[config.mk]
export PLATFORM = ihp-sg13g2
export DESIGN_NAME = uart_frame_arbiter
export DESIGN_NICKNAME = d
export VERILOG_FILES = /design/src/rtl/uart_arb_pkg.sv /design/src/rtl/rr_arbiter.sv /design/src/rtl/uart_frame_arbiter.sv
export SDC_FILE = /design/constraint.sdc
export NUM_CORES = 1
export LEC_CHECK = 0
export BUFFER_PORTS_ARGS = -buffer_cell sg13g2_buf_2
export CAP_MARGIN = 20
export CORE_UTILIZATION = 39
export DETAILED_ROUTE_END_ITERATION = 10
export PLACE_DENSITY = 0.61
export SLEW_MARGIN = 25
export SYNTH_ARGS = -nofsm -noshare
export SYNTH_HDL_FRONTEND = slang
export SYNTH_SLANG_ARGS = --single-unit
[constraint.sdc]
create_clock -name clk -period 2.1 [get_ports clk]
set_input_delay 0.105 -clock clk [delete_from_list [all_inputs] [get_ports clk]]
set_output_delay 0.105 -clock clk [all_outputs]
set_load 0.02 [all_outputs]
[src/rtl/uart_arb_pkg.sv]
// Shared types and the round-robin search helper for the UART frame arbiter.
package uart_arb_pkg;

   typedef enum logic [1:0] {IDLE, STREAM, GAP} arb_state_t;

   localparam int CLK_HZ  = 50_000_000;
   localparam int MAX_REQ = 8;

   // First set bit of valid searching upward from ptr+1, wrapping modulo n.
   // Walking the offsets from far to near lets the nearest hit overwrite the rest.
   function automatic logic [2:0] rr_pick(input logic [MAX_REQ-1:0] valid,
                                          input logic [2:0]         ptr,
                                          input int                 n);
      logic [2:0] pick;
      int         idx;
      pick = ptr;
      for (int i = MAX_REQ; i >= 1; i--) begin
         if (i <= n) begin
            idx = (int'(ptr) + i) % n;
            if (valid[idx[2:0]]) pick = idx[2:0];
         end
      end
      return pick;
   endfunction

endpackage

[src/rtl/rr_arbiter.sv]
// Combinational round-robin pick over NUM_REQ valids, starting after ptr_i.
// Zero latency; found_o says whether any requester is valid at all.
module rr_arbiter
   import uart_arb_pkg::*;
#(
   parameter  int NUM_REQ = 2,
   localparam int IDW     = $clog2(NUM_REQ)
) (
   input  logic [NUM_REQ-1:0] valid_i,
   input  logic [IDW-1:0]     ptr_i,
   output logic [IDW-1:0]     idx_o,
   output logic               found_o
);

   logic [MAX_REQ-1:0] valid_ext;
   logic [2:0]         pick;

   always_comb begin
      valid_ext                = '0;
      valid_ext[NUM_REQ-1:0]   = valid_i;
      pick                     = rr_pick(valid_ext, 3'(ptr_i), NUM_REQ);
   end

   assign idx_o   = IDW'(pick);
   assign found_o = |valid_i;

endmodule

[src/rtl/uart_frame_arbiter.sv]
// Frame-granular arbiter sharing one uart_tx between NUM_REQ byte sources; 1-cycle grant,
// zero-cycle byte pass-through, tx_ready forwarded to the owner, idle gap after each frame.
module uart_frame_arbiter
   import uart_arb_pkg::*;
#(
   parameter int NUM_REQ      = 2,
   parameter int GAP_CLKS     = 5000,
   parameter int TIMEOUT_CLKS = 50000,
   parameter int PRIO0        = 1
) (
   input  logic                       clk,
   input  logic                       reset,
   input  logic [NUM_REQ*8-1:0]       req_data,
   input  logic [NUM_REQ-1:0]         req_valid,
   input  logic [NUM_REQ-1:0]         req_last,
   output logic [NUM_REQ-1:0]         req_ready,
   output logic [7:0]                 tx_data,
   output logic                       tx_valid,
   input  logic                       tx_ready,
   output logic [$clog2(NUM_REQ)-1:0] grant_id,
   output logic                       busy,
   output logic                       timeout_err
);

   localparam int IDW = $clog2(NUM_REQ);
   localparam int GW  = (GAP_CLKS > 0) ? $clog2(GAP_CLKS + 1) : 1;
   localparam int TW  = $clog2(TIMEOUT_CLKS + 1);
   localparam logic [GW-1:0] GAP_LOAD = GW'((GAP_CLKS > 0) ? GAP_CLKS - 1 : 0);
   localparam logic [TW-1:0] TO_LAST  = TW'(TIMEOUT_CLKS - 1);

   arb_state_t     state_q, state_d;
   logic [IDW-1:0] grant_q, grant_d;
   logic [IDW-1:0] rr_ptr_q, rr_ptr_d;
   logic [GW-1:0]  gap_q, gap_d;
   logic [TW-1:0]  to_q, to_d;

   logic [IDW-1:0] rr_idx;
   logic           rr_found;
   logic           sel_valid, sel_last;
   logic [7:0]     sel_data;

   rr_arbiter #(.NUM_REQ(NUM_REQ)) u_rr (
      .valid_i (req_valid),
      .ptr_i   (rr_ptr_q),
      .idx_o   (rr_idx),
      .found_o (rr_found)
   );

   assign sel_valid = req_valid[grant_q];
   assign sel_last  = req_last[grant_q];
   assign sel_data  = req_data[{grant_q, 3'b000} +: 8];

   always_comb begin
      state_d     = state_q;
      grant_d     = grant_q;
      rr_ptr_d    = rr_ptr_q;
      gap_d       = gap_q;
      to_d        = to_q;
      tx_valid    = 1'b0;
      tx_data     = '0;
      req_ready   = '0;
      timeout_err = 1'b0;
      unique case (state_q)
         IDLE: begin
            if (rr_found) begin
               grant_d = (PRIO0 != 0 && req_valid[0]) ? '0 : rr_idx;
               to_d    = '0;
               state_d = STREAM;
            end
         end
         STREAM: begin
            tx_valid           = sel_valid;
            tx_data            = sel_data;
            req_ready[grant_q] = tx_ready;
            if (sel_valid && tx_ready) begin
               to_d = '0;
               if (sel_last) begin
                  rr_ptr_d = grant_q;
                  if (GAP_CLKS > 0) begin
                     gap_d   = GAP_LOAD;
                     state_d = GAP;
                  end else begin
                     state_d = IDLE;
                  end
               end
            end else if (!sel_valid) begin
               // Only a silent owner counts toward the drop; a uart_tx stall never does.
               if (to_q >= TO_LAST) begin
                  timeout_err = 1'b1;
                  rr_ptr_d    = grant_q;
                  to_d        = '0;
                  state_d     = IDLE;
               end else begin
                  to_d = to_q + 1'b1;
               end
            end
         end
         GAP: begin
            if (gap_q == '0) state_d = IDLE;
            else             gap_d   = gap_q - 1'b1;
         end
         default: state_d = IDLE;
      endcase
   end

   always_ff @(posedge clk or negedge reset) begin
      if (!reset) begin
         state_q  <= IDLE;
         grant_q  <= '0;
         rr_ptr_q <= IDW'(NUM_REQ - 1);
         gap_q    <= '0;
         to_q     <= '0;
      end else begin
         state_q  <= state_d;
         grant_q  <= grant_d;
         rr_ptr_q <= rr_ptr_d;
         gap_q    <= gap_d;
         to_q     <= to_d;
      end
   end

   assign grant_id = grant_q;
   assign busy     = (state_q != IDLE);

endmodule

==> impl_metrics.csv, run 1 <==
group,metric,value,unit
status,status,"completed",
cts,clkSlewWorstSetupHoldPaths,0.04,ns
sta,fin_skew,0.00414,ns
critical_path,worstPathMaxFanout,8,
critical_path,cp-end-kind,"primary output",
die,io_pins,37,
critical_path,regToRegSetupSlack,0.67,ns
drt,wl_per_cell,23.4,um
critical_path,worstReg2RegEnd,"to_q[1]",
critical_path,critical_path_class,"register to primary output",
cts,htree_levels,3,
die,nWellTaps,0,
critical_path,slowest_stage,"a221oi_1",
run,max_cap_violations,0,
die,die-area,17200,sq um
drt,num_vias,1906,
cts,clock_path_buffers,2,
logic_synthesis,syn_nets,276,
critical_path,required,2.00,ns
cts,root_buffer,"buf_4",
logic_synthesis,synth-seq-cells,32,
sta,slew_viol_final,0,
cts,cts_buffers,9,
cts,post_cts_resized,0,
final_layout,final_nets,327,
pwr,leakage,322,nW
placed_design,post_dp_cell_area,3950,sq um
critical_path,startpoint,"to_q[1]",
sta,worstMarginPinSlew,0.443,ns
sta,setup_viol,0,
grt,first_global_vias,1962,
sta,slew_headroom,0.823,
cts,cts_tree,"done",
drt,ant_nets,0,
cts,holdBufCountCts,0,
critical_path,r2r_start,"to_q[1]",
critical_path,start_kind,"register",
critical_path,path_delay_family,"compound AO/OA/AOI/OAI gates",
drt,drc,0,
final_layout,drive_gt1_frac,0.156,
sta,min_period,1.56,ns
cts,clk_latency,0.22,ns
critical_path,cp_cell_sequence,"nand4_1 > nand2_1 > a221oi_1 > buf_1 > nor2_1 > buf_2",
final_layout,stdcell_area,4080,sq um
sta,min_period_over_period,0.744,
grt,grt_max_degree,9,
drt,via_per_inst,6.31,
pwr,p_per_area,466,nW/um^2
final_layout,diodes,0,
critical_path,critPathArrivalTime,1.46,ns
sta,finalSetupTns,0,ns
logic_synthesis,syn_inst,253,
logic_synthesis,synth_cell_types,29,
critical_path,reg2reg_depth,6,
placed_design,place_congestion,0.589,
die,die_h,131,um
placed_design,hpwl,5.50,mm
sta,finalHoldViolCount,0,
cts,postCtsSetupBuffers,0,
logic_synthesis,avgSynthCellArea,14.2,sq um
critical_path,path_buf_inv,2,
drt,wirelength,7.07,mm
final_layout,final_util,0.452,
die,core_area,9030,sq um
critical_path,critPathMaxStageDelay,0.37,ns
worst_hold_path,hold_path.class,"input port to asynchronous set/reset pin",
drt,drt_iter0_markers,126,
logic_synthesis,synth_area,3610,sq um
sta,rsz0062_at_grt,"false",
pwr,irDropWorstVdd,5110,uV
final_layout,fillers,577,
drt,dr.pass1.iters,4,
final_layout,layout-area-overhead-vs-synth,13.3,%
sta,fmax,640,MHz
sta,whs,0.0647,ns
grt,grt_pass1_wl,11.5,mm
sta,fanout_violations,0,
cts,cts.sink_count,32,
logic_synthesis,yosys_warnings,1,
placed_design,io_buffers,36,
grt,antenna_found_initial,0,
grt,globalRouteOverflowTotal,0,
die,rows,25,
grt,grt_usage,0.0587,
die,start_util,0.399,
die,die_width,131,um
logic_synthesis,seq_area_frac_synth,0.435,
## flip-flops by register name, summed over array words and instances (netlist names)
signal    flops
gap_q        13
grant_id      1
state_q       2
to_q         16
## metrics by stage
step | power (mW) | cells | setup WS (ns)
2_1_floorplan | 1.39 | 253 | 0.799
3_3_place_gp | 1.61 | 293 | 0.742
3_5_place_dp | 1.61 | 293 | 0.734
4_1_cts | 1.92 | 302 | 0.553
5_1_grt | 2.01 | 302 | 0.414
6_report | 1.90 | 302 | 0.538
## cell families after synthesis
kind of cell | share of synthesized area
xor+xnor | 0.0161
simple gates | 0.311
buf+inv | 0.0498
compound gates | 0.173
flops | 0.435
mux | 0.0151
## worst max-delay path by stage
stage             endpoint  slack (ns)  cells past startpoint
2_1_floorplan     to_q[10]        0.80                      6
3_3_place_gp       to_q[2]        0.74                      6
6_report       timeout_err        0.54                      6
5_1_grt        timeout_err        0.41                      6
3_5_place_dp       to_q[1]        0.73                      6
4_1_cts        timeout_err        0.55                      6
## Yosys cell counts
cell type  instances  area share
nor2b_1            5       0.013
or2_1              3      0.0076
nor4_2             1      0.0060
a22oi_1           13       0.039
and3_1             3       0.011
xor2_1             3       0.012
nor2_2             1      0.0030
a21oi_1           15       0.038
a21o_1             3       0.011
or4_1              2      0.0081
o21ai_1           26       0.065
a221oi_1           5       0.020
buf_1             10       0.020
or3_1              2      0.0070
nand3_1           13       0.033
nor3_1            13       0.033
and2_1             5       0.013
xnor2_1            1      0.0040
nand4_1            6       0.018
nand2_1           35       0.070
nor4_1             4       0.012
nand3b_1           1      0.0035
nor2_1            21       0.042
dfrbpq_1          32        0.43
buf_4              1      0.0040
mux2_1             3       0.015
and4_1             6       0.024
nand2b_1           3      0.0076
inv_1             17       0.026
## final cells by class
type,instances,area [sq um],area share
multi-input cells,193,1860,0.455
flip-flops and latches,32,1570,0.384
repair buffers,51,435,0.107
clock buffers,9,131,0.0320
inverters,17,92.5,0.0227
## report_power, final
group	internal [mW]	total (mW)	switching (mW)
clock	0.156	0.303	0.146
combinational	0.211	0.612	0.401
sequential	0.929	0.989	0.0600
## cell usage in the layout, fill, tap and decap left out, types with 5 or more instances in the layout
cell type | synthesis | layout
buf_1 | 10 | 15
nor2_1 | 21 | 21
and2_1 | 5 | 5
buf_4 | 1 | 9
buf_2 | 0 | 36
nand3_1 | 13 | 13
nor3_1 | 13 | 13
dfrbpq_1 | 32 | 32
o21ai_1 | 26 | 26
nand4_1 | 6 | 6
inv_1 | 17 | 17
a221oi_1 | 5 | 5
and4_1 | 6 | 6
a22oi_1 | 13 | 13
nand2_1 | 35 | 35
a21oi_1 | 15 | 15
nor2b_1 | 5 | 5
## per-layer routing
metal | wire, um | track usage | vias up
Metal5 | 0 | 0 | -
Metal1 | - | - | 1027
Metal3 | 3510 | 0.103 | 38
Metal4 | 141 | 0 | 0
Metal2 | 3420 | 0.135 | 841
Power figures use the tool's default switching activity.
==> inputs of run 2 (changes only) <==
- PLACE_DENSITY: 0.61 -> 0.64
- clock period: 2.1 -> 1.4 ns (I/O delays scaled with it)
==> run 2 against run 1 <==
Against the previous run: combinational power is 56% higher; non-clock buffer count is 17 higher; setup slack got worse by 0.44 ns; clock skew down 0.0012 ns; via count up 2.0%; sequential power is 50% higher; power up 51%; global-route usage decreased by 0.094 points; register-to-register slack worse by 0.50 ns; clock-buffer cell count did not move.
==> impl_metrics.csv, run 2 (synthesized netlist as in run 1, its figures left out) <==
group,metric,value,unit
final_layout,stdcell_area,4230,sq um
cts,cts_tree,"done",
pwr,pwr-share-comb,0.332,
critical_path,r2r_start,"to_q[1]",
critical_path,critical_path_class,"register to primary output",
grt,grt_usage,0.0577,
final_layout,regMostFlops,"to_q",
cts,clkSlewWorstSetupHoldPaths,0.04,ns
sta,setup_viol,0,
grt,antenna_found_initial,0,
placed_design,hpwl,5.45,mm
worst_hold_path,holdCritStartpoint,"req_valid[0]",
drt,wirelength,7.14,mm
cts,root_buffer,"buf_4",
sta,whs,0.0315,ns
run,max_cap_violations,0,
critical_path,crit_top_cell,"buf_2",
worst_hold_path,hold_path_end,"grant_id",
critical_path,path_delay_family,"simple AND/OR/NAND/NOR gates",
drt,wl_metal2,3.43,mm
pwr,switchingPower,0.912,mW
sta,fanout_violations,0,
die,nWellTaps,0,
drt,drt_iter0_markers,87,
pwr,swShare,0.316,
final_layout,layout.cells.non_filler,319,
sta,finalSetupTns,0,ns
critical_path,cp-end-kind,"primary output",
critical_path,worstPathMaxFanout,7,
placed_design,io_buffers,36,
critical_path,start_kind,"register",
critical_path,cp_cell_sequence,"nand4_1 > nand2_1 > a221oi_1 > buf_2 > buf_4 > nor2_1 > buf_2",
die,die_width,131,um
sta,fin_skew,0.00294,ns
worst_hold_path,hold_path.class,"input port to register",
drt,dr.pass1.iters,4,
die,core_area,9030,sq um
cts,holdBufCountCts,0,
drt,num_vias,1944,
final_layout,fillers,551,
sta,fmax,768,MHz
critical_path,path_buf_inv,3,
grt,grt_max_degree,9,
sta,min_period,1.30,ns
die,die-area,17200,sq um
critical_path,worstReg2RegEnd,"to_q[14]",
pwr,pwr-share-clk,0.155,
final_layout,largest_register_ffs,16,
die,rows,25,
critical_path,critPathMaxStageDelay,0.22,ns
drt,wl_metal3,3.56,mm
final_layout,diodes,0,
die,die_h,131,um
drt,wl_per_cell,22.4,um
critical_path,regToRegSetupSlack,0.17,ns
sta,worstMarginPinSlew,0.271,ns
drt,via_per_inst,6.09,
grt,first_global_vias,1985,
critical_path,required,1.33,ns
drt,drc,0,
pwr,p_per_area,681,nW/um^2
cts,htree_levels,3,
final_layout,mostFrequentLayoutCells,"buf_2, nand2_1, buf_1, dfrbpq_1, o21ai_1",
pwr,irDropWorstVdd,6760,uV
placed_design,post_dp_cell_area,4030,sq um
worst_hold_path,hold_depth,2,
placed_design,pre_cts_ws,0.158,ns
critical_path,slowest_stage,"nand4_1",
grt,globalRouteOverflowTotal,0,
final_layout,final_nets,344,
pwr,intPower,1.97,mW
pwr,total_power,2.88,mW
status,status,"completed",
die,start_util,0.399,
drt,wl_metal4,136,um
final_layout,final_common_cell,"buf_2",
final_layout,largestRegisters,"to_q (16), gap_q (13), state_q (2)",
pwr,p_seq_frac,0.513,
placed_design,dp.cells,303,
final_layout,final_util,0.469,
critical_path,critPathArrivalTime,1.23,ns
sta,min_period_over_period,0.931,
cts,clock_path_buffers,2,
die,io_pins,37,
pwr,leakage,316,nW
final_layout,layout-area-overhead-vs-synth,17.5,%
critical_path,reg2reg_depth,6,
placed_design,place_congestion,0.578,
sta,fin_ws,0.0971,ns
grt,grt_pass1_wl,11.3,mm
drt,ant_nets,0,
cts,cts.sink_count,32,
sta,slew_viol_final,0,
sta,finalHoldViolCount,0,
sta,slew_headroom,0.892,
final_layout,drive_gt1_frac,0.169,
cts,clk_latency,0.22,ns
cts,cts_buffers,9,
==> run 2: changes by cell type in the layout (fill, tap and decap cells not counted), sizes merged <==
cell,delta
buf,+17
==> run 2: final cells by class <==
type / count / area [sq um] / area share
multi-input cells: 193 / 1870 / 0.441
flip-flops and latches: 32 / 1570 / 0.372
repair buffers: 68 / 568 / 0.134
clock buffers: 9 / 131 / 0.0308
inverters: 17 / 92.5 / 0.0219
==> run 2: what timing repair did <==
action / in CTS / in global routing
endpoints found under the hold margin: 0 / 0
setup buffers: 0 / 7
endpoints found under the setup margin: 0 / 1
gates resized for setup: 0 / 7
==> run 2: worst max-delay path by stage <==
stage / depth (start not counted) / from / slack [ns] / endpoint
CTS: 7 / to_q[1] / 0.001 / timeout_err
floorplan: 6 / grant_id / 0.1 / to_q[10]
detailed placement: 5 / to_q[1] / 0.16 / to_q[14]
finish: 7 / to_q[3] / 0.1 / timeout_err
global route: 7 / to_q[3] / -0.03 / timeout_err
global placement: 5 / to_q[1] / 0.14 / to_q[14]
==> run 2: power groups by stage <==
stage / sequential, mW / combinational (mW) / clock (mW)
floorplan: 1.49 / 0.588 / 0
global placement: 1.50 / 0.923 / 0
detailed placement: 1.50 / 0.925 / 0
CTS: 1.48 / 0.934 / 0.460
global route: 1.49 / 1.05 / 0.500
finish: 1.48 / 0.956 / 0.448
==> run 2: layer usage <==
metal	vias to the layer above	GRT usage	part of all wire
Metal5	-	0	0
Metal4	0	0	0.019
Metal3	32	0.103	0.50
Metal2	852	0.131	0.48
Metal1	1060	-	-
==> inputs of run 3 (changes only) <==
- SKIP_LAST_GASP: not set -> 1
- clock period: 1.4 -> 1.1 ns (I/O delays scaled with it)
==> run 3 against run 2 <==
Against the previous run: the flow now finishes with violations (setup timing); clock-buffer cell count is 7 higher; hold slack worse by 0.011 ns; final cell count is 17% higher; critical path depth is 1 lower; combinational power is 84% higher; sequential power is 27% higher; setup slack worse by 0.14 ns; highest routed layer unchanged.
==> impl_metrics.csv, run 3 (synthesized netlist as in run 1, its figures left out) <==
group,metric,value,unit
drt,via_per_inst,5.85,
die,die_h,131,um
sta,min_period,1.14,ns
sta,whs,0.0207,ns
pwr,pwr-share-clk,0.157,
critical_path,r2r_start,"grant_id",
sta,slew_headroom,0.897,
pwr,intPower,2.96,mW
drt,drt_iter0_markers,154,
die,start_util,0.399,
final_layout,final_util,0.544,
critical_path,required,1.19,ns
sta,finalHoldViolCount,0,
grt,grt_pass1_wl,12.4,mm
grt,globalRouteOverflowTotal,0,
sta,setup_viol,13,
placed_design,hpwl,5.82,mm
sta,fin_ws,-0.0445,ns
sta,min_period_over_period,1.04,
sta,rsz0062_at_grt,"true",
critical_path,path_delay_family,"compound AO/OA/AOI/OAI gates",
run,max_cap_violations,0,
pwr,irDropWorstVdd,11800,uV
critical_path,critPathArrivalTime,1.24,ns
die,io_pins,37,
cts,clkSlewWorstSetupHoldPaths,0.04,ns
critical_path,path_buf_inv,2,
critical_path,start_kind,"register",
die,core_area,9030,sq um
placed_design,place_congestion,0.583,
critical_path,cp_cell_sequence,"mux2_1 > buf_8 > a21oi_1 > nand2_2 > buf_8 > o21ai_1",
pwr,switchingPower,1.35,mW
sta,finalSetupTns,-0.274,ns
grt,grt_max_degree,9,
worst_hold_path,holdCritStartpoint,"req_valid[0]",
placed_design,io_buffers,36,
critical_path,crit_top_cell,"buf_8",
status,violations,"setup timing",
grt,first_global_vias,2260,
sta,fmax,874,MHz
final_layout,diodes,0,
sta,fin_skew,0.00900,ns
critical_path,critPathMaxStageDelay,0.20,ns
pwr,pwr-share-comb,0.407,
final_layout,regMostFlops,"to_q",
grt,antenna_found_initial,0,
die,nWellTaps,0,
drt,ant_nets,0,
die,rows,25,
worst_hold_path,hold_path.class,"input port to register",
cts,cts_buffers,9,
drt,wl_metal2,4.07,mm
worst_hold_path,hold_depth,2,
final_layout,final_common_cell,"buf_1",
critical_path,worstPathMaxFanout,6,
die,die_width,131,um
cts,holdBufCountCts,0,
placed_design,pre_cts_ws,-0.00329,ns
sta,worstMarginPinSlew,0.257,ns
sta,slew_viol_final,0,
sta,fanout_violations,0,
critical_path,worstReg2RegEnd,"to_q[1]",
drt,dr.pass1.iters,4,
cts,clk_latency,0.23,ns
pwr,p_per_area,879,nW/um^2
pwr,swShare,0.313,
drt,wirelength,8.04,mm
cts,root_buffer,"buf_4",
final_layout,largestRegisters,"to_q (16), gap_q (13), state_q (2)",
grt,grt_usage,0.0623,
cts,cts.sink_count,32,
final_layout,final_nets,390,
drt,drc,0,
drt,wl_per_cell,21.6,um
final_layout,drive_gt1_frac,0.272,
status,status,"complete, but fails checks",
drt,num_vias,2178,
cts,clock_path_buffers,2,
drt,wl_metal4,105,um
critical_path,reg2reg_depth,6,
cts,htree_levels,3,
pwr,leakage,284,nW
critical_path,critical_path_class,"register to register",
cts,cts_tree,"done",
final_layout,largest_register_ffs,16,
final_layout,mostFrequentLayoutCells,"buf_1, buf_2, nand2_1, o21ai_1, dfrbpq_1",
die,die-area,17200,sq um
pwr,p_seq_frac,0.436,
worst_hold_path,hold_path_end,"grant_id",
drt,wl_metal3,3.86,mm
critical_path,regToRegSetupSlack,-0.04,ns
final_layout,layout-area-overhead-vs-synth,36.2,%
critical_path,cp-end-kind,"register",
critical_path,slowest_stage,"a21oi_1",
==> run 3: cell types whose count changed in the layout (fill, tap and decap cells not counted), sizes merged <==
cell / previous run / this run
buf: 77 / 130
==> run 3: final cells by class <==
class,count,area (sq um)
Clock buffer,16,181
Fill cell,534,4120
Inverter,17,94.3
Multi-Input combinational cell,193,1980
Sequential cell,32,1590
Timing Repair Buffer,114,1070
==> run 3: through the flow <==
| step | instances | cell area [sq um] | total power [mW] |
|---|---|---|---|
| 6_report | 372 | 4910 | 4.32 |
| 5_1_grt | 372 | 4910 | 4.53 |
| 4_1_cts | 360 | 4640 | 4.06 |
| 3_5_place_dp | 337 | 4310 | 3.24 |
| 3_3_place_gp | 337 | 4310 | 3.23 |
| 2_1_floorplan | 253 | 3610 | 2.65 |
==> run 3: routing by layer <==
layer   vias to the layer above  share of wire  track usage
Metal5                        -              0            0
Metal4                        0          0.013            0
Metal3                       31           0.48        0.109
Metal2                      985           0.51        0.145
Metal1                     1162              -            -
==> run 3: power by group through the flow <==
stage	Combinational, mW	Sequential, mW	Clock [mW]
CTS	1.50	1.87	0.687
global placement	1.34	1.88	0
global route	1.90	1.90	0.735
finish	1.76	1.88	0.678
floorplan	0.751	1.90	0
detailed placement	1.35	1.89	0
==> run 3: worst max path at each step <==
stage	slack (ns)	cells after the start	to	startpoint
global route	-0.15	6	timeout_err	to_q[1]
finish	-0.04	6	to_q[1]	grant_id
global placement	0.01	6	to_q[2]	to_q[10]
CTS	-0.04	6	timeout_err	to_q[3]
detailed placement	-0.003	5	to_q[15]	to_q[3]
floorplan	-0.13	6	to_q[10]	grant_id
==> run 3: repair_timing <==
item | in CTS | in global routing
pin swaps | 4 | 25
resized for setup | 17 | 37
endpoints found under the setup margin | 16 | 37
setup buffers | 7 | 13
